===== src/rtl/instr_fetch.sv =====
// instr_fetch: program counter plus a single-outstanding instruction fetch
// engine in front of a fixed-latency instruction RAM.
//
// Ports
//   clk, rst          clock; asynchronous active-high reset
//   load_pc, sel_pc   PC update strobe and source (00 +1, 01 start, 10 branch, 11 hold)
//   start_pc          boot address
//   branch_addr       branch target
//   fetch_req         fetch the instruction at the current pc (taken in IDLE only)
//   flush             abort an outstanding fetch and invalidate instr
//   ram_rd_data       instruction RAM read data
//   ram_addr          instruction RAM read address
//   pc, pc_read       program counter and pc+2 (PC-relative operand base)
//   instr             captured instruction
//   instr_valid       instr holds a completed, unflushed fetch
//   busy              fetch outstanding (WAIT)
//   fetch_done        one-cycle pulse in the cycle after capture
//   fetch_count       completed fetches, saturating at 16'hFFFF
module instr_fetch #(
  parameter int RAM_LATENCY = 2,
  parameter int ADDR_W      = 11
) (
  input  logic              clk,
  input  logic              rst,
  input  logic              load_pc,
  input  logic [1:0]        sel_pc,
  input  logic [ADDR_W-1:0] start_pc,
  input  logic [ADDR_W-1:0] branch_addr,
  input  logic              fetch_req,
  input  logic              flush,
  input  logic [31:0]       ram_rd_data,
  output logic [ADDR_W-1:0] ram_addr,
  output logic [ADDR_W-1:0] pc,
  output logic [ADDR_W-1:0] pc_read,
  output logic [31:0]       instr,
  output logic              instr_valid,
  output logic              busy,
  output logic              fetch_done,
  output logic [15:0]       fetch_count
);

  typedef enum logic [1:0] {IDLE = 2'd0, WAIT = 2'd1, DONE = 2'd2} state_t;

  // Wait counter is loaded with latency-1 so capture lands on edge N+RAM_LATENCY.
  localparam logic [3:0] CNT_INIT = 4'(RAM_LATENCY - 1);

  state_t            state, state_nxt;
  logic [3:0]        cnt;
  logic [ADDR_W-1:0] fetch_addr;
  logic [15:0]       fetch_count_q;

  // State register
  always_ff @(posedge clk or posedge rst) begin
    if (rst) state <= IDLE;
    else     state <= state_nxt;
  end

  // Next-state logic; flush overrides everything, including a new request
  always_comb begin
    state_nxt = state;
    if (flush) state_nxt = IDLE;
    else begin
      case (state)
        IDLE:    if (fetch_req) state_nxt = WAIT;
        WAIT:    if (cnt == 4'd0) state_nxt = DONE;
        DONE:    state_nxt = IDLE;
        default: state_nxt = IDLE;
      endcase
    end
  end

  // Output logic
  always_comb begin
    busy       = (state == WAIT);
    fetch_done = (state == DONE);
    ram_addr   = (state == WAIT) ? fetch_addr : pc;
  end

  // Datapath: pc updates independently of the fetch engine, so a branch
  // taken in WAIT never disturbs the in-flight address (fetch_addr).
  always_ff @(posedge clk or posedge rst) begin
    if (rst) begin
      pc            <= '0;
      fetch_addr    <= '0;
      cnt           <= '0;
      instr         <= '0;
      instr_valid   <= 1'b0;
      fetch_count_q <= '0;
    end else begin
      if (load_pc) begin
        case (sel_pc)
          2'b00:   pc <= pc + ADDR_W'(1);
          2'b01:   pc <= start_pc;
          2'b10:   pc <= branch_addr;
          default: pc <= pc;
        endcase
      end
      if (flush) instr_valid <= 1'b0;
      else begin
        case (state)
          IDLE: if (fetch_req) begin
            fetch_addr  <= pc;          // pre-update pc if load_pc is also high
            cnt         <= CNT_INIT;
            instr_valid <= 1'b0;
          end
          WAIT: if (cnt != 4'd0) cnt <= cnt - 4'd1;
          else begin
            instr       <= ram_rd_data;
            instr_valid <= 1'b1;
            if (fetch_count_q != 16'hFFFF) fetch_count_q <= fetch_count_q + 16'd1;
          end
          default: ;
        endcase
      end
    end
  end

  assign pc_read     = pc + ADDR_W'(2);
  assign fetch_count = fetch_count_q;

endmodule


===== config.mk =====
export PLATFORM = asap7
export DESIGN_NAME = instr_fetch
export DESIGN_NICKNAME = d
export VERILOG_FILES = /design/src/rtl/instr_fetch.sv
export SDC_FILE = /design/constraint.sdc
export NUM_CORES = 1
export LEC_CHECK = 0
export ABC_AREA = 0
export BUFFER_PORTS_ARGS = -buffer_cell BUFx2_ASAP7_75t_R
export CORE_ASPECT_RATIO = 1.75
export CORE_MARGIN = 1
export CORE_UTILIZATION = 41
export CORNER = TC
export DETAILED_ROUTE_END_ITERATION = 8
export GPL_TIMING_DRIVEN = 1
export PLACE_DENSITY = 0.69
export SLEW_MARGIN = 20
export SYNTH_ARGS = -nofsm -noshare
export SYNTH_HDL_FRONTEND = slang
export SYNTH_SLANG_ARGS = --single-unit

===== constraint.sdc =====
# times in ps, capacitances in fF
create_clock -name clk -period 405 [get_ports clk]
set_input_delay 40.5 -clock clk [delete_from_list [all_inputs] [get_ports clk]]
set_output_delay 40.5 -clock clk [all_outputs]
set_load 1 [all_outputs]

# == Yosys cells after proc, flatten, opt, wreduce, memory -nomap -nowiden ==
# Index checks and enable logic that the tools add are counted.
# totals
reg_bits,77
latch_bits,0
mem_bits_rw,0
romBits,0
out_inout_bits,84
word_cells,50
memories,0
# classes
addsub,4
n_mul,0
n_div,0
n_lt_le_gt_ge,0
n_eq_ne,10
shifts,0
muxes,13
bitwise,2
n_reduce_logical,14
# ops
op,count
$pmux 11 s3,1
$add 16x1->16 const B,1
$ne 16x16->1 const B,1
$add 11x1->11 const B,1
$add 11x2->11 const B,1
$mux 11,1
$reduce_and 3->1,3
$mux 4,2
$pmux 4 s2,1
$reduce_and 4->1,2
$mux 2,3
$ne 3x3->1 const B,2
$reduce_bool 3->1,2
$eq 2x1->1 const B,2
$eq 2x2->1 const B,2
$logic_not 2->1,2
$logic_not 4->1,1
$pmux 2 s2,1
$reduce_and 2->1,2
$reduce_bool 4->1,1
$sub 4x1->4 const B,1
$mux 1,3
$ne 3x2->1 const B,1
$ne 2x1->1 const B,1
4 further kinds,5

# == Longest topological paths before layout ==
# Gate-level depths: netlist of run 1.
# depth
word_depth,4
mapped_depth,6
depth_no_buf,6

# == Worst setup path after synthesis of run 1 ==
# No wires, ideal clock.
# synth_path
path_type,register to register
start,reg cnt[0]
end,"reg fetch_count_q[14], in the netlist fetch_count[14]"
arrival_time_ps,282.0
slack_ps,98.0
path_stages_with_launch,7
path_buffers,1
period_less_slack_ps,307.0
cell_sequence,DFFASRHQNx1 > NAND3x2 > OR5x1 > BUFx6f > OR3x1 > OR5x1 > XNOR2x1
# synth_between
elab_chain_len,3
# synth_rtl
item,line_no,source
"start, declared",48,logic [3:0] cnt;
"start signal, assigned",106,WAIT: if (cnt != 4'd0) cnt <= cnt - 4'd1;
$reduce_bool 4->1,106,
$not 1->1 (no line),--,
$reduce_and 4->1 (no line),--,
"end signal, assigned",110,if (fetch_count_q != 16'hFFFF) fetch_count_q <= fetch_count_q + 16'd1;
"end, declared",50,logic [15:0] fetch_count_q;
# Every way passes these cells.
# A chain may end at the register's enable or synchronous reset.

# == Worst setup path in the final report of run 1 ==
# layout_path
start,reg pc[2]
end,out pc_read[10]
# layout_between
elab_chain_len,1
# layout_rtl
item,line_no,source
"start, declared",33,"output logic [ADDR_W-1:0] pc,"
"start signal, assigned",92,2'b00: pc <= pc + ADDR_W'(1);
"start signal, assigned",93,2'b01: pc <= start_pc;
"start signal, assigned",94,2'b10: pc <= branch_addr;
$add 11x2->11,118,assign pc_read = pc + ADDR_W'(2);
"end, declared",34,"output logic [ADDR_W-1:0] pc_read,"
# Every way passes these cells.

==> summary.log, run 1 <==
INFO  status         status=complete, no violations
INFO  setup_path     crit-reg2reg-capture=fetch_count[8]
INFO  synthesis      postSynthAreaPerCell=0.143um2
INFO  floorplanning  die_height=18.1um
INFO  placed_design  gpl.final_weighted_congestion=0.553
INFO  setup_path     worstPathArrival=347ps
INFO  sta            fin_worst_hold_slack=8.99ps
INFO  clocking       cts.path.max_buffers=2
INFO  setup_path     slowest_delay=83ps
INFO  route          post_drt_via_cell_ratio=5.97
INFO  synthesis      synthArstFlopShare=1.00
INFO  placed_design  detailedPlacementHpwl=1090um
INFO  floorplanning  boundaryPins=145
INFO  synthesis      postSynthRegisterBits=77
INFO  power          power.share.sequential=0.415
INFO  clocking       clk_pin_slew_worst_paths=28ps
INFO  setup_path     reg2reg_depth=6
INFO  job            cap_violations=0
INFO  grt            grt_overflow_total=0
INFO  grt            grt_first_pass_wirelength=2230um
INFO  min_path       worstHoldEndpoint=instr[7]
INFO  synthesis      synth_top_area_share=0.483
INFO  placed_design  portBuffers=144
INFO  clocking       h-tree-depth=3
INFO  floorplanning  die_area=202um2
INFO  final_layout   mostFrequentLayoutCell=BUFx2_ASAP7_75t_R
INFO  placed_design  placed_area=77.0um2
INFO  power          power.total=0.848mW
INFO  synthesis      synth.area.top_cells=DFFASRHQNx1_ASAP7_75t_R (48%), OA21x2_ASAP7_75t_R (12%), OR2x2_ASAP7_75t_R (5.6%)
INFO  clocking       ctsRootBufferMaster=BUFx4_ASAP7_75t_R
INFO  sta            clock-skew-final=5.82ps
INFO  final_layout   finish.instance_area=80.1um2
INFO  final_layout   final_nets=709
INFO  final_layout   final_cells=771
INFO  power          swShare=0.332
INFO  grt            first_global_vias=4406
INFO  setup_path     r2r_setup_slack=69ps
INFO  final_layout   final_cell_mix=BUFx2_ASAP7_75t_R (147), DFFASRHQNx1_ASAP7_75t_R (77), TIEHIx1_ASAP7_75t_R (77)
INFO  synthesis      proportion_of_synthesized_chip_area_in_sequential_cells=0.483
INFO  final_layout   post-route-util=0.551
INFO  setup_path     cp.required=365ps
INFO  synthesis      synthesis.yosys.warnings=1
INFO  setup_path     origin_of_the_critical_flop_to_flop_path=cnt[0]
INFO  clocking       cts_made_buffers=9
INFO  final_layout   layout-area-overhead-vs-synth=32.4%
INFO  synthesis      synthCells=423
INFO  synthesis      ys.flop_type=DFFASRHQNx1_ASAP7_75t_R
INFO  floorplanning  total_number_of_placement_rows=59
INFO  route          drt-total-wl=1390um
INFO  setup_path     critPathBufInv=1
INFO  setup_path     setup.worst_path.start=pc[2]
INFO  sta            min_period_over_period=0.956
INFO  sta            fin_crit=387ps
INFO  floorplanning  initial_utilization=0.416
INFO  min_path       whs_path_depth=3
INFO  setup_path     largest_delay_share_family_worst_path=simple AND/OR/NAND/NOR gates
INFO  sta            finalSetupTns=0ps
INFO  route          final_antenna_net_count=0
INFO  route          post_route_drc=0
INFO  grt            largest_net_degree_at_the_start_of_global_routing=78
INFO  sta            slew_headroom=0.361
INFO  power          ir_drop=0.00307V
INFO  placed_design  dp.cells=750
INFO  final_layout   insertedDiodeCount=0
INFO  setup_path     crit_path_top_delay_cell=DFFASRHQNx1_ASAP7_75t_R
INFO  setup_path     worstSetupEndpointType=primary output
INFO  route          drt_pass1_iterations=4
INFO  sta            tightestPinTransition=205ps
INFO  setup_path     cp-start-kind=flop
INFO  power          clock_power_share=0.177
INFO  sta            final_critical_path_setup_slack=17.6ps
INFO  sta            finalHoldViolations=0
INFO  sta            setup_viol_count_final=0
INFO  synthesis      synth_cell_type_count=29
INFO  setup_path     crit_path_cell_trace=OR5x1 > OR3x1 > NOR2x1 > XNOR2x2 > BUFx2
INFO  route          vias=4602
INFO  power          power-per-cell-area=10600nW/um2
INFO  min_path       hp-start=ram_rd_data[7]
INFO  synthesis      syn-cell-area=60.5um2
INFO  grt            grt_use_total=0.0853
INFO  sta            rsz0062_at_grt=no
INFO  setup_path     crit_path_max_fanout=6
INFO  synthesis      synth_top_area_cell=DFFASRHQNx1_ASAP7_75t_R
INFO  clocking       clock_sinks=77
INFO  floorplanning  die_w=11.2um
INFO  placed_design  place_ws=73.8ps
INFO  floorplanning  floorplan.core_area=145um2
INFO  power          combinational_power_share=0.408
INFO  sta            timing_max_transition_violations_final=0
INFO  sta            fmax=2.58GHz
INFO  clocking       worst_skew_pair_latency=65ps
INFO  min_path       timing.hold.worst.class=in -> reg
INFO  route          routed_wire_length_per_instance=1.81um
INFO  power          total_switching_power=0.281mW
INFO  setup_path     worstSetupPathType=reg -> out
INFO  final_layout   layout-drive-gt1-share=0.479
INFO  clocking       cts_tree=built
INFO  power          power.leakage=55.9nW
INFO  power          intPower=0.566mW
INFO  route          initial_detailed_routing_violation_count=73
INFO  clocking       cts-resized-gates=0
## synthesized netlist by cell type, types with 7 or more instances
cell and number:
AND2x2_ASAP7_75t_R 7, AO21x1_ASAP7_75t_R 20, BUFx2_ASAP7_75t_R 16, DFFASRHQNx1_ASAP7_75t_R 77
INVx1_ASAP7_75t_R 71, NAND2x1_ASAP7_75t_R 29, NOR2x1_ASAP7_75t_R 11, OA21x2_ASAP7_75t_R 70
OAI21x1_ASAP7_75t_R 11, OR2x2_ASAP7_75t_R 39, OR3x1_ASAP7_75t_R 9, OR4x1_ASAP7_75t_R 9
XNOR2x2_ASAP7_75t_R 14
## area by class of cell
class,count,area (um2)
fillers,782,65.3
flip-flops and latches,77,29.2
multi-input cells,256,26.8
repair buffers,155,11.9
well taps,118,3.44
tie cells,77,3.37
inverters,72,3.19
clock buffers,11,1.30
clock inverters,5,0.889
## worst register-to-register path, stage by stage (launching register included)
cell,delay (ps)
DFFASRHQNx1_ASAP7_75t_R,88
NAND3x2_ASAP7_75t_R,20
OR5x1_ASAP7_75t_R,76
BUFx3_ASAP7_75t_R,46
OR4x1_ASAP7_75t_R,50
NOR2x1_ASAP7_75t_R,15
XNOR2x2_ASAP7_75t_R,25
## routing by layer
| metal | track usage | vias to the layer above | wire length (um) |
|---|---|---|---|
| M1 | - | 1746 | - |
| M6 | 0 | 0 | 0 |
| M5 | 0.0215 | 0 | 37 |
| M7 | 0 | - | 0 |
| M3 | 0.183 | 280 | 714 |
| M4 | 0.0340 | 46 | 145 |
| M2 | 0.177 | 2530 | 495 |
## registers in the layout, summed over array words and instances, names as in the netlist
signal / count
fetch_addr: 11
pc: 11
cnt: 4
fetch_count: 16
instr_valid: 1
instr: 32
state: 2
## timing repair
action | CTS | global route
setup buffers | 0 | 0
endpoints found under the hold margin | 1 | 10
hold buffers | 1 | 2
## logic make-up (layout without fill, tap and decap cells)
kind of cell,after synthesis,after routing,share of synthesized area
buffers and inverters,89,243,0.0742
AND/OR/NAND/NOR,117,117,0.180
flip-flops,77,77,0.483
XOR/XNOR,19,19,0.0511
other,1,77,0.000723
AO/OA/AOI/OAI,120,120,0.212
## power groups by stage
stage	Sequential, mW	Combinational [mW]	Clock [mW]
global route	0.356	0.365	0.158
global placement	0.358	0.343	0
CTS	0.353	0.347	0.153
floorplan	0.352	0.228	0
detailed placement	0.359	0.344	0
finish	0.352	0.346	0.150
## how the worst max path moves through the flow
stage                           end  cells after the start  slack, ps
global route            pc_read[10]                      5          5
global placement     fetch_count[8]                      6         77
floorplan           fetch_count[14]                      6         98
finish                  pc_read[10]                      5         18
CTS                     pc_read[10]                      5         16
detailed placement   fetch_count[8]                      6         74
(Power assumes the default switching activity.)
==> run 2, diff against run 1 <==
CAP_MARGIN = 30   (was default)
PLACE_DENSITY = 0.76   (was 0.69)
==> run 2 against run 1 <==
- global-route usage fell by 0.15 points
- critical endpoint unchanged
- non-clock buffer count is 3 lower
- critical path depth stayed put
==> summary.log, run 2 (synthesis results as in run 1) <==
INFO  sta            fmax=2.57GHz
INFO  clocking       ctsRootBufferMaster=BUFx4_ASAP7_75t_R
INFO  grt            largest_net_degree_at_the_start_of_global_routing=50
INFO  final_layout   final_nets=706
INFO  setup_path     setup.worst_path.start=pc[2]
INFO  clocking       cts.path.max_buffers=2
INFO  sta            timing_max_transition_violations_final=0
INFO  sta            fin_worst_hold_slack=2.64ps
INFO  setup_path     crit_path_top_delay_cell=DFFASRHQNx1_ASAP7_75t_R
INFO  setup_path     r2r_setup_slack=53ps
INFO  setup_path     worstSetupEndpointType=primary output
INFO  clocking       clk_pin_slew_worst_paths=26ps
INFO  setup_path     worstSetupPathType=reg -> out
INFO  clocking       cts_setup_buffers=0
INFO  final_layout   registers.top_by_ff_count=instr
INFO  clocking       clock_sinks=77
INFO  floorplanning  total_number_of_placement_rows=59
INFO  sta            fin_crit=389ps
INFO  final_layout   layout-drive-gt1-share=0.477
INFO  sta            rsz0062_at_grt=no
INFO  placed_design  portBuffers=144
INFO  sta            finalHoldViolations=0
INFO  setup_path     crit-reg2reg-capture=fetch_count[6]
INFO  grt            grt_first_pass_wirelength=2210um
INFO  sta            finalSetupTns=0ps
INFO  route          initial_detailed_routing_violation_count=69
INFO  floorplanning  boundaryPins=145
INFO  sta            slew_headroom=0.363
INFO  clocking       cts_tree=built
INFO  floorplanning  initial_utilization=0.416
INFO  final_layout   insertedDiodeCount=0
INFO  clocking       cts_made_buffers=9
INFO  floorplanning  floorplan.core_area=145um2
INFO  status         status=complete, no violations
INFO  sta            clock-skew-final=4.82ps
INFO  route          routed_wire_length_per_instance=1.80um
INFO  route          post_route_drc=0
INFO  floorplanning  die_height=18.1um
INFO  setup_path     cp-start-kind=flop
INFO  grt            first_global_vias=4582
INFO  setup_path     crit_path_max_fanout=6
INFO  floorplanning  die_w=11.2um
INFO  final_layout   layout-area-overhead-vs-synth=30.4%
INFO  route          final_antenna_net_count=0
INFO  route          drt-total-wl=1380um
INFO  setup_path     reg2reg_depth=6
INFO  grt            grt_overflow_total=0
INFO  grt            grt_use_total=0.0838
INFO  setup_path     crit_path_end=pc_read[10]
INFO  floorplanning  die_area=202um2
INFO  setup_path     worstPathArrival=349ps
INFO  setup_path     slowest_delay=84ps
INFO  power          power.leakage=54.8nW
INFO  final_layout   mostFrequentLayoutCell=BUFx2_ASAP7_75t_R
INFO  final_layout   final_cell_mix=BUFx2_ASAP7_75t_R (147), DFFASRHQNx1_ASAP7_75t_R (77), TIEHIx1_ASAP7_75t_R (77)
INFO  power          ir_drop=0.00316V
INFO  placed_design  gpl.final_weighted_congestion=0.560
INFO  sta            setup_viol_count_final=0
INFO  sta            tightestPinTransition=204ps
INFO  sta            min_period_over_period=0.961
INFO  power          power-per-cell-area=10600nW/um2
INFO  clocking       h-tree-depth=3
INFO  setup_path     cp.required=365ps
INFO  route          drt_pass1_iterations=4
INFO  clocking       worst_skew_pair_latency=65ps
INFO  setup_path     origin_of_the_critical_flop_to_flop_path=cnt[0]
INFO  setup_path     crit_path_cell_trace=OR5x1 > OR3x1 > NOR2x1 > XNOR2x2 > BUFx2
INFO  route          post_drt_via_cell_ratio=5.98
INFO  job            cap_violations=0
INFO  min_path       timing.hold.worst.class=in -> async
INFO  final_layout   largest_register_ffs=32
INFO  placed_design  detailedPlacementHpwl=1100um
INFO  route          vias=4591
run 2: cell types whose count changed in the layout (fill, tap and decap cells not counted), moves of 2 or more:
cell / before / now
BUFx16f_ASAP7_75t_R: 2 / 0
BUFx3_ASAP7_75t_R: 5 / 3
BUFx6f_ASAP7_75t_R: 1 / 3
CKINVDCx5p33_ASAP7_75t_R: 2 / 0
INVx4_ASAP7_75t_R: 2 / 4
INVx6_ASAP7_75t_R: 0 / 2
run 2: metrics by stage:
stage | setup slack (ps) | std cells | utilization | power, mW | cell area [um2]
global route | 5.15 | 768 | 0.543 | 0.867 | 78.9
CTS | 17.2 | 767 | 0.542 | 0.840 | 78.8
global placement | 63.2 | 750 | 0.531 | 0.701 | 77.2
detailed placement | 57.0 | 750 | 0.531 | 0.704 | 77.2
floorplan | 98.0 | 499 | - | 0.580 | 63.8
finish | 15.6 | 768 | 0.543 | 0.833 | 78.9
run 2: report_power, final:
group	total (mW)	internal [mW]	switching, mW
Clock	0.136	0.0507	0.0856
Sequential	0.353	0.308	0.0444
Combinational	0.344	0.191	0.153
run 2: per-layer routing:
metal	vias up	GRT usage	wire [um]
M3	277	0.189	737
M4	43	0.0338	144
M6	0	0	0
M2	2532	0.162	467
M1	1739	-	-
M7	-	0	0
M5	0	0.0207	29
run 2: worst min path at each step:
| stage | to | start |
|---|---|---|
| final | pc[3] | rst |
| after global routing | pc[9] | rst |
| after CTS | instr_valid | flush |
| after detailed placement | cnt[3] | cnt[3] |
| after global placement | cnt[3] | cnt[3] |
| after floorplan | instr_valid | flush |
run 2: final cells by class:
cell class / instances / area [um2]
fillers: 783 / 66.5
repair buffers: 152 / 11.3
flip-flops and latches: 77 / 29.2
clock inverters: 6 / 0.583
multi-input cells: 256 / 26.8
clock buffers: 10 / 0.991
tie cells: 77 / 3.37
inverters: 72 / 3.19
well taps: 118 / 3.44
run 2: what timing repair did:
item | 4_1_cts | 5_1_grt
hold buffers | 1 | 1
hold endpoints to repair | 1 | 1
resized for setup | 0 | 0
run 2: critical path: cells and delay by family (launching register included):
| family | cells | cell delay (ps) |
|---|---|---|
| simple gates | 3 | 141 |
| flops | 1 | 84 |
| xor+xnor | 1 | 37 |
| buf+inv | 1 | 20 |
